`config.mk`:
```
export PLATFORM = asap7
export DESIGN_NAME = load_store_unit
export DESIGN_NICKNAME = d
export VERILOG_FILES = /design/src/rtl/mem_pkg.sv /design/src/rtl/lsu_align.sv /design/src/rtl/load_store_unit.sv
export SDC_FILE = /design/constraint.sdc
export NUM_CORES = 1
export LEC_CHECK = 0
export ABC_AREA = 1
export BUFFER_PORTS_ARGS = -buffer_cell BUFx2_ASAP7_75t_R
export CELL_PAD_IN_SITES_DETAIL_PLACEMENT = 0
export CELL_PAD_IN_SITES_GLOBAL_PLACEMENT = 1
export CORE_MARGIN = 0.5
export CORE_UTILIZATION = 30
export CORNER = BC
export DETAILED_ROUTE_END_ITERATION = 16
export PLACE_DENSITY = 0.7
export SYNTH_ARGS = -nofsm -noshare
export SYNTH_HDL_FRONTEND = slang
export SYNTH_SLANG_ARGS = --single-unit
```
`constraint.sdc`:
```
# times in ps, capacitances in fF
create_clock -name clk -period 221 [get_ports clk]
set_input_delay 11.05 -clock clk [delete_from_list [all_inputs] [get_ports clk]]
set_output_delay 11.05 -clock clk [all_outputs]
set_load 5 [all_outputs]
```
`src/rtl/mem_pkg.sv`:
```
`default_nettype none
// ============================================================================
//  Module      : mem_pkg
//  Description : Shared types and helpers for the load/store unit: memory
//                operation and FSM state encodings, default data-memory
//                size, and request classification helpers.
//  Revision    : 1.0 - initial release
// ============================================================================
package mem_pkg;

    // Default data-memory size in bytes; addresses at or above are errors.
    localparam int unsigned c_DMEM_BYTES_DEFAULT = 2048;

    // Memory operation requested by the MEM stage.
    typedef enum logic [2:0] {
        LB  = 3'd0,
        LBU = 3'd1,
        LH  = 3'd2,
        LHU = 3'd3,
        LW  = 3'd4,
        SB  = 3'd5,
        SH  = 3'd6,
        SW  = 3'd7
    } mem_op_e;

    // Load/store unit sequencing states.
    typedef enum logic [2:0] {
        IDLE  = 3'd0,
        RD    = 3'd1,
        MERGE = 3'd2,
        WR    = 3'd3,
        ERR   = 3'd4
    } lsu_state_e;

    // True for any operation that writes memory.
    function automatic logic is_store(input mem_op_e op);
        return (op == SB) || (op == SH) || (op == SW);
    endfunction

    // True when the low address bits are not a legal offset for the access
    // width: halfwords must be even, words must be 4-byte aligned.
    function automatic logic is_misaligned(input mem_op_e op, input logic [1:0] lo);
        logic v_bad;
        case (op)
            LH, LHU, SH: v_bad = lo[0];
            LW, SW:      v_bad = |lo;
            default:     v_bad = 1'b0;
        endcase
        return v_bad;
    endfunction

endpackage
`default_nettype wire

```
`src/rtl/lsu_align.sv`:
```
`default_nettype none
// ============================================================================
//  Module      : lsu_align
//  Description : Combinational big-endian lane logic. Extracts and extends
//                the load value from a memory word, and builds the merged
//                word for sub-word stores.
//                Ports:
//                  i_op          operation being performed
//                  i_addr        byte offset within the word
//                  i_word        word read from memory
//                  i_wdata       right-justified store data
//                  o_load_data   extended load value (0 for stores)
//                  o_merged_word word to write back (store data for SW)
//  Revision    : 1.0 - initial release
// ============================================================================
module lsu_align
    import mem_pkg::*;
(
    input  mem_op_e     i_op,
    input  logic [1:0]  i_addr,
    input  logic [31:0] i_word,
    input  logic [31:0] i_wdata,
    output logic [31:0] o_load_data,
    output logic [31:0] o_merged_word
);

    logic [7:0]  w_byte;
    logic [15:0] w_half;

    // Big-endian: offset 0 is the most significant byte of the word.
    always_comb begin
        w_byte = 8'd0;
        case (i_addr)
            2'd0: w_byte = i_word[31:24];
            2'd1: w_byte = i_word[23:16];
            2'd2: w_byte = i_word[15:8];
            2'd3: w_byte = i_word[7:0];
            default: w_byte = 8'd0;
        endcase
        w_half = i_addr[1] ? i_word[15:0] : i_word[31:16];
    end

    always_comb begin
        o_load_data = 32'd0;
        case (i_op)
            LB:      o_load_data = {{24{w_byte[7]}}, w_byte};
            LBU:     o_load_data = {24'd0, w_byte};
            LH:      o_load_data = {{16{w_half[15]}}, w_half};
            LHU:     o_load_data = {16'd0, w_half};
            LW:      o_load_data = i_word;
            default: o_load_data = 32'd0;
        endcase
    end

    // Sub-word stores overwrite only the addressed lane; the remaining lanes
    // come from the word just read.
    always_comb begin
        o_merged_word = i_word;
        case (i_op)
            SB: begin
                case (i_addr)
                    2'd0: o_merged_word[31:24] = i_wdata[7:0];
                    2'd1: o_merged_word[23:16] = i_wdata[7:0];
                    2'd2: o_merged_word[15:8]  = i_wdata[7:0];
                    2'd3: o_merged_word[7:0]   = i_wdata[7:0];
                    default: o_merged_word = i_word;
                endcase
            end
            SH: begin
                if (i_addr[1]) begin
                    o_merged_word[15:0] = i_wdata[15:0];
                end else begin
                    o_merged_word[31:16] = i_wdata[15:0];
                end
            end
            SW:      o_merged_word = i_wdata;
            default: o_merged_word = i_word;
        endcase
    end

endmodule
`default_nettype wire

```
`src/rtl/load_store_unit.sv`:
```
`default_nettype none
// ============================================================================
//  Module      : load_store_unit
//  Description : Load/store unit between the MEM stage and a byte-addressed,
//                big-endian data memory with a registered read port. Handles
//                one request at a time, issues word-aligned reads/writes,
//                performs read-modify-write for SB/SH and returns extended
//                load data.
//                Ports:
//                  clk, rst                 clock, synchronous active-high reset
//                  req_valid/req_ready      request handshake
//                  req_op/req_addr/req_wdata request operation, address, data
//                  resp_valid/resp_rdata/resp_err  one-cycle completion
//                  MemRead/MemWrite         data-memory strobes
//                  dmem_address             word-aligned memory address
//                  write_data_mem           word written to memory
//                  read_data                memory word, valid after MemRead
//  Revision    : 1.0 - initial release
// ============================================================================
module load_store_unit
    import mem_pkg::*;
#(
    parameter int unsigned DMEM_BYTES = c_DMEM_BYTES_DEFAULT
) (
    input  logic        clk,
    input  logic        rst,
    input  logic        req_valid,
    output logic        req_ready,
    input  logic [2:0]  req_op,
    input  logic [31:0] req_addr,
    input  logic [31:0] req_wdata,
    output logic        resp_valid,
    output logic [31:0] resp_rdata,
    output logic        resp_err,
    output logic        MemRead,
    output logic        MemWrite,
    output logic [31:0] dmem_address,
    output logic [31:0] write_data_mem,
    input  logic [31:0] read_data
);

    localparam logic [31:0] c_ADDR_LIMIT = 32'(DMEM_BYTES);

    lsu_state_e  r_state;
    mem_op_e     r_op;
    logic [31:0] r_addr;
    logic [31:0] r_wdata;
    logic [31:0] r_merged;

    mem_op_e     w_req_op;
    logic        w_req_err;
    logic        w_is_load;
    logic [31:0] w_load_data;
    logic [31:0] w_merged_word;

    assign w_req_op  = mem_op_e'(req_op);
    assign w_req_err = is_misaligned(w_req_op, req_addr[1:0]) ||
                       (req_addr >= c_ADDR_LIMIT);
    assign w_is_load = !is_store(r_op);

    // Lane logic works on the captured request and the returned word only.
    lsu_align u_align (
        .i_op          (r_op),
        .i_addr        (r_addr[1:0]),
        .i_word        (read_data),
        .i_wdata       (r_wdata),
        .o_load_data   (w_load_data),
        .o_merged_word (w_merged_word)
    );

    always_ff @(posedge clk) begin
        if (rst) begin
            r_state  <= IDLE;
            r_op     <= LB;
            r_addr   <= 32'd0;
            r_wdata  <= 32'd0;
            r_merged <= 32'd0;
        end else begin
            case (r_state)
                IDLE: begin
                    if (req_valid) begin
                        r_op    <= w_req_op;
                        r_addr  <= req_addr;
                        r_wdata <= req_wdata;
                        if (w_req_err) begin
                            r_state <= ERR;
                        end else if (w_req_op == SW) begin
                            // Full-word store needs no read of the old word.
                            r_state <= WR;
                        end else begin
                            r_state <= RD;
                        end
                    end
                end
                RD: begin
                    r_state <= MERGE;
                end
                MERGE: begin
                    if (w_is_load) begin
                        r_state <= IDLE;
                    end else begin
                        r_merged <= w_merged_word;
                        r_state  <= WR;
                    end
                end
                WR:      r_state <= IDLE;
                ERR:     r_state <= IDLE;
                default: r_state <= IDLE;
            endcase
        end
    end

    // All outputs decode from the state and captured registers, so the
    // memory side never sees the raw request inputs. Because the captured
    // address/data only change on acceptance, dmem_address and
    // write_data_mem hold their last values while idle.
    assign req_ready      = (r_state == IDLE);
    assign MemRead        = (r_state == RD);
    assign MemWrite       = (r_state == WR);
    assign dmem_address   = {r_addr[31:2], 2'b00};
    assign write_data_mem = (r_op == SW) ? r_wdata : r_merged;

    assign resp_valid = ((r_state == MERGE) && w_is_load) ||
                        (r_state == WR) || (r_state == ERR);
    assign resp_err   = (r_state == ERR);
    // read_data is only meaningful in MERGE, so loads complete there.
    assign resp_rdata = ((r_state == MERGE) && w_is_load) ? w_load_data : 32'd0;

endmodule
`default_nettype wire
```
* Word-level counts from Yosys, hierarchy flattened
Cells that the tools add are included.
** Storage, ports and cells
- Register bits after elaboration :: 102
- Output and inout bits :: 101
- Input bits :: 102
- Word-level logic and storage cells :: 59
** Cells by class
- Multiplexer cells :: 18
- Equal/unequal tests :: 20
- Reduce and logical (&&, ||, !) cells :: 15
- Magnitude comparators :: 1
** Operators by type and width (number)
- one-hot mux 32 bit (5 select lines) :: 1
- one-hot mux 32 bit (3 select lines) :: 1
- 2-to-1 mux 32 bit :: 2
- 2-to-1 mux 16 bit :: 3
- greater-or-equal comparator 32 x 12 -> 1 bit, second input constant :: 1
- 2-to-1 mux 8 bit :: 4
- one-hot mux 8 bit (4 select lines) :: 1
- == test 3 bit, second input constant :: 8
- == test 3 x 2 -> 1 bit, second input constant :: 6
- one-hot mux 3 bit (3 select lines) :: 1
- == test 3 x 1 -> 1 bit, second input constant :: 2
- logical NOT 3 bit :: 2
- 2-to-1 mux 3 bit :: 2
- logical OR 1 bit :: 5
- == test 2 bit, second input constant :: 2
- 2-to-1 mux 2 bit :: 2
- AND reduction 2 bit :: 2
- OR reduction 2 bit :: 2
- OR reduction 3 bit :: 1
- == test 2 x 1 -> 1 bit, second input constant :: 1
- logical NOT 2 bit :: 1
- inequality test 2 bit, second input constant :: 1
- one-hot mux 1 bit (2 select lines) :: 1
- logical AND 1 bit :: 1
- logical NOT 1 bit :: 1

* Logic depth before layout (Yosys ltp)
Gate-level depths: netlist of run 1.
- Word-level depth :: 7
- Mapped depth :: 9
- Gate-level depth less buffers :: 7

* Cells and area by module
From an unflattened synthesis of run 1, not the netlist that was laid out.
** Second synthesis, totals
- Cells, all modules :: 940
- Area total of the unflattened synthesis :: 107.790 um2
** By module, submodules not included
- load_store_unit :: cells an instance 590, sequential area each 29.743 um2, times used 1, area each 72.623 um2
- lsu_align :: cells an instance 350, sequential area each 0.000 um2, times used 1, area each 35.167 um2

* Worst setup path after synthesis of run 1
OpenSTA, ideal clock, no wires.
- Path type :: flip-flop to output port
- Start :: reg r_op[2]
- End :: out resp_rdata[10]
- Setup slack :: 31.9 ps
- Cell stages (with the launch flop) :: 8
- Data required time :: 210.0 ps
- Arrival time :: 178.1 ps
- Path buffers :: 2
- Path through :: DFFHQNx1 > INVx2 > BUFx3 > AND3x1 > BUFx2 > NAND2x1 > OA21x2 > AOI21x1
** Between the ends
- Longest elaborated chain between the ends :: 6
- Elaborated cells between the ends (all ways) :: 14
- Those cells by class :: eq/ne: 7; mux: 2; reduce/logical: 5
** RTL lines
- start: declaration :: RTL line load_store_unit.sv:45 : mem_op_e r_op;
- start signal: assignment :: RTL line load_store_unit.sv:82 : r_op <= w_req_op;
- == test 3 bit :: RTL line mem_pkg.sv:37 : return (op == SB) || (op == SH) || (op == SW);
- logical OR 1 bit (2 in a row) :: RTL line mem_pkg.sv:37
- logical NOT 1 bit :: RTL line load_store_unit.sv:59 : assign w_is_load = !is_store(r_op);
- logical AND 1 bit :: RTL line load_store_unit.sv:127 : assign resp_rdata = ((r_state == MERGE) && w_is_load) ? w_load_data : 32'd0;
- 2-to-1 mux 32 bit * :: RTL line load_store_unit.sv:127
- end: declaration :: RTL line load_store_unit.sv:33 : output logic [31:0] resp_rdata,
Mark *: on every way between the ends. The rest lies on a longest branch, timed or not.

* Final worst setup path of run 1
- Start :: reg r_addr[1]
- End :: out resp_rdata[20]
** Between the ends
- Longest elaborated chain between the ends :: 4
- Elaborated cells between the ends (all ways) :: 8
- Those cells by class :: eq/ne: 3; mux: 4; reduce/logical: 1
** RTL lines
- start: declaration :: RTL line load_store_unit.sv:46 : logic [31:0] r_addr;
- start signal: assignment :: RTL line load_store_unit.sv:83 : r_addr <= req_addr;
- == test 2 bit (tied with other cells) :: RTL line lsu_align.sv:33 : case (i_addr)
- one-hot mux 8 bit (4 select lines) :: RTL line lsu_align.sv:33
- one-hot mux 32 bit (5 select lines) * :: RTL line lsu_align.sv:45 : case (i_op)
- 2-to-1 mux 32 bit * :: RTL line load_store_unit.sv:127
Marks and branches as above.

==> impl_metrics.ini, run 1 <==
[synth]
synth_area_leaders = DFFHQNx1, OA21x2, AO21x1
synthArstFlopShare_pct = 0
synth_area_sq_um = 104.0
synth_top_cell_by_area = DFFHQNx1
synth_cell_type_count = 32
ys_dominant_reg_cell = DFFHQNx1
seq_area_frac_synth_pct = 28.59
yosysTopAreaCellShare_pct = 28.59
ys_warn_count = 1
yosysMostFrequentCell = AO21x1
synth_commonest_cells = AO21x1, OA21x2, INVx1, DFFHQNx1, NOR2x1
syn_inst = 903
avgSynthCellArea_sq_um = 0.1152
ys_seq_elements = 102

[sta]
maxSlewViolCount = 0
setup_ws_ps = -20.43
fin_crit_ps = 241.4
skew_ps = 4.525
grt_setup_unrepaired = true
fin_crit_sh_pct = 109.2
holdWs_ps = 3.267
slew_headroom_pct = 70.87
hold_violations = 0
setup_viol = 64
max_freq_mhz = 4142
tightest_slew_ps = 93.21

[clock_network]
path_clk_slew_ps = 22
clockBufferDepth = 2
cts_tree = built
clockRootBuffer = BUFx4
insertion_delay_ps = 51
cts_num_sinks = 102
h-tree-depth = 3
cts_made_buffers = 9

[setup_path]
reg2reg_from = r_addr[1]
ff2ff_setup_slack_ps = 9
ff2ff_path_depth = 10
required_ps = 210
end_kind = output pin
worstPathArrival_ps = 230
path_max_fanout = 8
path_class = flip-flop to output pin
rr_endpoint = r_merged[7]
start_kind = flip-flop

[global_routing]
grt_use_total_pct = 9.804
grt_pass1_vias = 9194
grt_remaining_overflow = 0
grt_first_pass_wirelength_um = 4745
grt_max_degree = 68

[flow_run]
drv_cap = 0

[detailed_routing]
vias_per_cell = 6.612
num_vias = 9686
drt-initial-drc-count = 137
drc = 0
postRouteAntennaNets = 0
wl_um = 3149
firstDrtPassIters = 3
post_drt_wl_per_cell_um = 2.149

[power]
leakagePower_nw = 101.3
finalPower_mw = 1.882
peakVddDrop_mv = 5.229
pwr_density_cell_nw_per_um2 = 12720

[floorplan]
ioPinCount = 203
core_sq_um = 341.1
die_h_um = 19.62
rows = 68
chipWidth_um = 19.62
die_area_sq_um = 385.0
initial_utilization_pct = 30.51

[worst_hold_path]
min_to = r_wdata[18]
hold_path_class = primary input to flip-flop
min_from = req_wdata[18]
hold_depth = 4

[placement]
pre_cts_ws_ps = 16.14
gp_congestion = 0.5574
io_buffers = 200
hpwl_um = 2156
placed_area_sq_um = 118.6
dp.cells = 1178

[cells_and_area]
drive_gt1_share_pct = 55.23
final_cell_area_sq_um = 148.0
nNetsFinal = 1427
antennaDiodeCount = 0
finalNonFillerCells = 1465
syn2layout_area_growth_pct = 42.21

[status]
status = finished with violations
violations = setup timing
cells by family after synthesis:
family          count (synthesis)  share of synthesized area (%)
compound gates                389                          41.09
buf+inv                       211                          12.72
flops                         102                          28.59
other cells                     1                        0.04204
simple gates                  200                          17.56
per-layer routing:
layer	vias to the layer above	share of wire (%)	routed length, um	global-route usage (%)
M4	125	7.8	247	2.638
M1	3839	-	-	-
M3	523	50	1590	21.18
M6	0	0	0	0
M2	5199	38	1199	21.28
M5	0	3.6	112	2.216
M7	-	0	0	0
critical path: stages, from the launching register on:
cell and delay, ps:
DFFHQNx2 51, BUFx6f 19, AND2x4 14, AO21x2 20, NAND2x2 10, AOI22x1 13, BUFx6f 20, AOI21x1 10
BUFx3 18
how the worst max path moves through the flow:
stage                    from  slack (ps)                 end
finish              r_addr[1]         -20      resp_rdata[20]
global route        r_addr[1]         -30       resp_rdata[3]
global placement      r_op[2]          17  write_data_mem[31]
detailed placement    r_op[1]          16        r_merged[11]
CTS                 r_addr[1]         -23       resp_rdata[3]
floorplan             r_op[2]          32      resp_rdata[10]
stage by stage:
step           util (%)  TNS [ps]
6_report          43.38    -754.8
5_1_grt           43.38     -1284
4_1_cts           42.66    -860.4
3_5_place_dp      34.76         0
3_3_place_gp      34.76         0
2_1_floorplan         -         0
layout by cell type (no fill, tap or decap), types with 3 or more instances in the layout:
cell type,netlist,final
AOI22x1,23,23
NAND2x1,72,69
INVx1,107,105
AOI211x1,23,23
OA211x2,26,26
INVx3,4,4
AND3x1,9,7
NOR2x1,95,61
AND2x2,7,7
NAND3x1,3,3
BUFx12f,1,11
AOI221x1,3,3
BUFx24,0,3
DFFHQNx2,0,4
BUFx4f,4,5
AOI21x1,73,73
DFFHQNx1,102,98
AO21x1,118,118
NOR2x2,2,36
AO221x1,5,5
AND2x4,3,3
BUFx6f,6,17
OA21x2,114,114
NAND2x2,2,5
BUFx3,13,145
BUFx2,75,330
BUFx4,0,11
final cells by class:
type | count | area, sq um
inverters | 112 | 5.088
well taps | 136 | 3.966
clock buffers | 15 | 2.333
fillers | 1805 | 193.1
repair buffers | 509 | 43.35
tie cells | 2 | 0.08748
multi-input cells | 589 | 63.34
flip-flops and latches | 102 | 29.80
timing repair:
action / CTS / global route
gates cloned: 10 / 3
setup buffers: 50 / 16
hold buffers: 190 / 4
setup endpoints to repair: 64 / 88
hold endpoints to repair: 101 / 4
resized for setup: 153 / 14
pin swaps: 35 / 10
flip-flops by register name (all words and copies together), names as in the netlist:
register / cells
r_addr: 32
r_wdata: 32
r_merged: 32
r_op: 3
r_state: 3
power breakdown:
part / internal, mW / leakage (nW) / switching, mW
Sequential: 0.734 / 16.7 / 0.0362
Clock: 0.276 / 2.04 / 0.244
Combinational: 0.292 / 82.6 / 0.300
No activity file was read; power rests on OpenSTA's default activity.
==> inputs of run 2 (changes only) <==
--- a/config.mk
+++ b/config.mk
@@ -9,11 +9,10 @@
 export BUFFER_PORTS_ARGS = -buffer_cell BUFx2_ASAP7_75t_R
 export CELL_PAD_IN_SITES_DETAIL_PLACEMENT = 0
 export CELL_PAD_IN_SITES_GLOBAL_PLACEMENT = 1
-export CORE_MARGIN = 0.5
-export CORE_UTILIZATION = 30
+export CORE_UTILIZATION = 40
 export CORNER = BC
 export DETAILED_ROUTE_END_ITERATION = 16
-export PLACE_DENSITY = 0.7
+export PLACE_DENSITY = 0.87
 export SYNTH_ARGS = -nofsm -noshare
 export SYNTH_HDL_FRONTEND = slang
 export SYNTH_SLANG_ARGS = --single-unit
==> run 2 against run 1 <==
  * The flow still finishes with violations (setup timing)
  * Sequential share of layout area rose by 1.2 points
  * Flip-flop and latch count did not move
  * Global-route usage rose by 0.88 points
  * Cell count fell by 4.4%
  * Critical path type unchanged
  * Largest cell class unchanged
==> impl_metrics.ini, run 2 (synthesis results as in run 1) <==
[status]
status = finished with violations
violations = setup timing

[global_routing]
grt_first_pass_wirelength_um = 4488
grt_use_total_pct = 10.68
grt_max_degree = 46
grt_pass1_vias = 8901
grt_remaining_overflow = 0

[floorplan]
rows = 59
ioPinCount = 203
die_h_um = 18.13
core_sq_um = 256.3
chipWidth_um = 18.13
initial_utilization_pct = 40.59
die_area_sq_um = 328.6

[worst_hold_path]
min_from = req_wdata[20]
hold_path_class = primary input to flip-flop

[clock_network]
path_clk_slew_ps = 26
cts_made_buffers = 9
clockBufferDepth = 2
cts_tree = built
cts_num_sinks = 102
h-tree-depth = 3
insertion_delay_ps = 52
clockRootBuffer = BUFx4

[sta]
setup_ws_ps = -25.96
slew_headroom_pct = 71.51
fin_crit_sh_pct = 111.7
hold_violations = 0
grt_setup_unrepaired = true
fin_crit_ps = 247.0
max_freq_mhz = 4049
maxSlewViolCount = 0
tightest_slew_ps = 91.18
setup_viol = 64
skew_ps = 4.704

[cells_and_area]
fin_util_pct = 54.59
layout_commonest_cell = BUFx2
syn2layout_area_growth_pct = 34.50
drive_gt1_share_pct = 51.99
top_regs = r_addr (32), r_merged (32), r_wdata (32)
antennaDiodeCount = 0
final_cell_mix = BUFx2, AO21x1, OA21x2, INVx1, DFFHQNx1
nNetsFinal = 1380
finalNonFillerCells = 1401

[placement]
gp_congestion = 0.5676
io_buffers = 200
hpwl_um = 2078
dp.cells = 1161

[detailed_routing]
post_drt_wl_per_cell_um = 2.093
vias_per_cell = 6.724
postRouteAntennaNets = 0
drt-initial-drc-count = 141
num_vias = 9420
wl_um = 2932
firstDrtPassIters = 4
drc = 0

[setup_path]
worstPathArrival_ps = 236
worstSetupStartpoint = r_op[2]
path_max_fanout = 17
reg2reg_from = r_state[0]
start_kind = flip-flop
required_ps = 210
path_class = flip-flop to output pin
end_kind = output pin

[flow_run]
drv_cap = 0

[power]
pwr_density_cell_nw_per_um2 = 12870
leakagePower_nw = 90.75
peakVddDrop_mv = 6.472
[run 2: changes by cell type in the layout (fill, tap and decap cells not counted), sizes merged]
cell,change
BUF,-51
INV,+3
CKINVDC,+2
[run 2: report_power, final]
part | switching [mW] | total, mW | internal, mW
registers | 0.0309 | 0.766 | 0.735
clock network | 0.275 | 0.456 | 0.181
logic | 0.298 | 0.579 | 0.281
[run 2: repair_timing]
| action | CTS | global route |
|---|---|---|
| gates cloned | 4 | 0 |
| pin swaps | 16 | 12 |
| setup endpoints to repair | 62 | 64 |
| gates resized for setup | 76 | 24 |
| setup buffers | 13 | 8 |
| hold buffers | 195 | 7 |
| endpoints found under the hold margin | 101 | 7 |
[run 2: final cells by class]
class | count | area, sq um
sequential | 102 | 29.82
multi-input combinational | 589 | 61.89
fill | 1353 | 116.4
inverter | 112 | 5.074
tap | 118 | 3.441
clock buffer | 11 | 1.385
timing repair buffer | 462 | 37.27
clock inverter | 5 | 0.9769
tie | 2 | 0.08748
[run 2: path summary, 6_finish.rpt]
| kind | slack [ps] | to | cells after the start |
|---|---|---|---|
| worst min-delay path | 3 | r_wdata[20] | 4 |
| worst min register to register | 46 | r_merged[17] | 2 |
| worst max register to register | 13 | r_addr[22] | 7 |
| worst max-delay path | -26 | write_data_mem[16] | 6 |
[run 2: routing by layer]
layer  global-route usage (%)  part of all wire, %  routed length, um  vias to the layer above
M1                          -                    -                  -                     3746
M2                      23.21                   35               1030                     4924
M3                      22.68                   50               1472                      631
M4                      3.888                   11                330                      119
M5                      2.084                  3.4                 99                        0
M6                          0                    0                  0                        0
M7                          0                    0                  0                        -
[run 2: metrics by stage]
stage / TNS (ps) / instance area (sq um) / setup WS (ps) / hold WS, ps / total power, mW
after floorplan: 0 / 104.1 / 31.87 / 14.87 / 1.158
after global placement: 0 / 118.1 / 21.04 / 33.53 / 1.251
after detailed placement: 0 / 118.1 / 17.84 / 33.63 / 1.253
after CTS: -1231 / 138.2 / -23.38 / 0.01096 / 1.791
after global routing: -1658 / 139.9 / -32.02 / 0.1771 / 1.845
final: -1194 / 139.9 / -25.96 / 2.546 / 1.801
[run 2: worst max-delay path, cell delays in order, from the launching register on]
cell and delay [ps]:
DFFHQNx2 50, BUFx3 18, OR3x2 33, BUFx6f 23, NOR2x1 15, AO21x1 17
BUFx2 21
==> inputs of run 3 (changes only) <==
--- a/config.mk
+++ b/config.mk
@@ -12,7 +12,9 @@
 export CORE_UTILIZATION = 40
 export CORNER = BC
 export DETAILED_ROUTE_END_ITERATION = 16
-export PLACE_DENSITY = 0.87
+export PLACE_DENSITY = 0.86
 export SYNTH_ARGS = -nofsm -noshare
 export SYNTH_HDL_FRONTEND = slang
+export SYNTH_HIERARCHICAL = 1
+export SYNTH_MINIMUM_KEEP_SIZE = 0
 export SYNTH_SLANG_ARGS = --single-unit
==> run 3 against run 2 <==
  * Via count decreased by 0.11%
  * Critical path type unchanged
  * The flow still finishes with violations (setup timing)
  * Critical endpoint is now resp_rdata[25]
  * Maximum frequency rose by 0.33%
  * Setup slack better by 0.82 ps
  * Sequential share of layout area down 1.1 points
  * Clock skew is 0.98 ps lower
  * Final area up 5.1%
==> impl_metrics.ini, run 3 <==
[status]
status = finished with violations
violations = setup timing

[setup_path]
start_kind = flip-flop
required_ps = 210
path_max_fanout = 5
path_class = flip-flop to output pin
worstPathArrival_ps = 235
ff2ff_setup_slack_ps = 4
rr_endpoint = r_merged[1]
end_kind = output pin
reg2reg_from = r_op[1]
ff2ff_path_depth = 10

[clock_network]
insertion_delay_ps = 51
cts_tree = built
h-tree-depth = 3
clockBufferDepth = 2
cts_made_buffers = 9
cts_num_sinks = 102
clockRootBuffer = BUFx4
path_clk_slew_ps = 24

[placement]
gp_congestion = 0.5783
dp.cells = 1210
pre_cts_ws_ps = 6.986
io_buffers = 200
hpwl_um = 2130
placed_area_sq_um = 122.9

[worst_hold_path]
min_to = r_addr[0]
min_from = req_addr[0]
hold_path_class = primary input to flip-flop
hold_depth = 4

[floorplan]
ioPinCount = 203
chipWidth_um = 18.42
rows = 60
initial_utilization_pct = 40.67
die_area_sq_um = 339.1
die_h_um = 18.42
core_sq_um = 265.1

[sta]
slew_headroom_pct = 75.76
hold_violations = 0
tightest_slew_ps = 77.57
grt_setup_unrepaired = true
fin_crit_sh_pct = 111.4
skew_ps = 3.725
setup_viol = 55
maxSlewViolCount = 0
max_freq_mhz = 4063
tns_ps = -866.0
fin_crit_ps = 246.1
setup_ws_ps = -25.14

[cells_and_area]
nNetsFinal = 1397
fin_util_pct = 55.48
nFillCells = 1335
drive_gt1_share_pct = 59.08
syn2layout_area_growth_pct = 36.44
final_cell_mix = BUFx2, OA21x2, NAND2x1, INVx1, DFFHQNx1
final_cell_area_sq_um = 147.1
antennaDiodeCount = 0
top_regs = r_addr (32), r_merged (32), r_wdata (32)
finalNonFillerCells = 1420
layout_commonest_cell = BUFx2

[global_routing]
grt_first_pass_wirelength_um = 4539
grt_remaining_overflow = 0
grt_pass1_vias = 8680
grt_use_total_pct = 10.38
grt_max_degree = 45

[synth]
synth_cell_type_count = 28
synth_commonest_cells = OA21x2, NAND2x1, INVx1, DFFHQNx1, BUFx2
seq_area_frac_synth_pct = 27.59
synth_area_leaders = DFFHQNx1, OA21x2, NAND2x1
synthArstFlopShare_pct = 0
ys_dominant_reg_cell = DFFHQNx1
yosysMostFrequentCell = OA21x2
syn_inst = 940
ys_warn_count = 33
synth_top_cell_by_area = DFFHQNx1
avgSynthCellArea_sq_um = 0.1147
synth_area_sq_um = 107.8
yosysTopAreaCellShare_pct = 27.59
ys_seq_elements = 102

[detailed_routing]
drt-initial-drc-count = 130
postRouteAntennaNets = 0
vias_per_cell = 6.627
num_vias = 9410
drc = 0
firstDrtPassIters = 4
wl_um = 2986
post_drt_wl_per_cell_um = 2.103

[flow_run]
drv_cap = 0

[power]
pwr_density_cell_nw_per_um2 = 12320
leakagePower_nw = 105.7
peakVddDrop_mv = 4.441
run 3: cell type report:
cell class / count / area, sq um / share of cell area, %
multi-input cells: 626 / 66.34 / 45.11
repair buffers: 437 / 39.66 / 26.97
flip-flops and latches: 102 / 29.74 / 20.22
inverters: 117 / 5.453 / 3.708
well taps: 120 / 3.499 / 2.379
clock inverters: 7 / 1.371 / 0.9319
clock buffers: 9 / 0.9185 / 0.6246
tie cells: 2 / 0.08748 / 0.05948
run 3: worst max path at each step:
stage,startpoint,endpoint,slack [ps],cells past startpoint
finish,r_addr[1],resp_rdata[25],-25,10
global route,r_addr[1],resp_rdata[4],-33,10
CTS,r_addr[1],resp_rdata[4],-24,10
detailed placement,r_op[1],resp_rdata[23],7,8
global placement,r_op[1],resp_rdata[23],10,8
floorplan,r_op[1],r_merged[13],2,8
run 3: kinds of logic (layout without fill, tap and decap cells):
family | after synthesis | after routing | synth area share (%)
compound gates | 326 | 326 | 33.25
simple gates | 300 | 300 | 26.97
buf+inv | 211 | 570 | 12.15
flops | 102 | 102 | 27.59
other cells | 1 | 2 | 0.04058
run 3: report_power, final:
group / switching, mW / total (mW) / internal [mW]
Sequential: 0.0118 / 0.745 / 0.733
Clock: 0.286 / 0.415 / 0.129
Combinational: 0.350 / 0.651 / 0.301
run 3: timing repair:
item,CTS,global route
cloned,8,2
setup buffers,19,5
setup endpoints to repair,62,70
hold buffers,160,2
gates resized for setup,185,66
endpoints found under the hold margin,93,2
pin swaps,15,16
run 3: worst max-delay path, cell delays in order (launching register included):
cell,delay (ps)
DFFHQNx1,41
INVx2,12
BUFx6f,18
BUFx3,14
NAND2x1,9
AOI21x1,13
NAND2x2,16
BUFx6f,18
NAND3x1,8
AND2x2,16
BUFx6f,14
run 3: routing by layer:
layer,wire length (um),global-route usage [%]
M2,1147,23.82
M4,306,3.296
M6,0,0
M3,1436,20.91
M5,96,2.592
M7,0,0
run 3: stage by stage:
| step | hold slack, ps | power, mW |
|---|---|---|
| after CTS | 0.1967 | 1.796 |
| after detailed placement | 34.50 | 1.308 |
| after global routing | 0.4193 | 1.859 |
| final | 2.163 | 1.812 |
| after floorplan | 19.00 | 1.198 |
| after global placement | 34.02 | 1.306 |
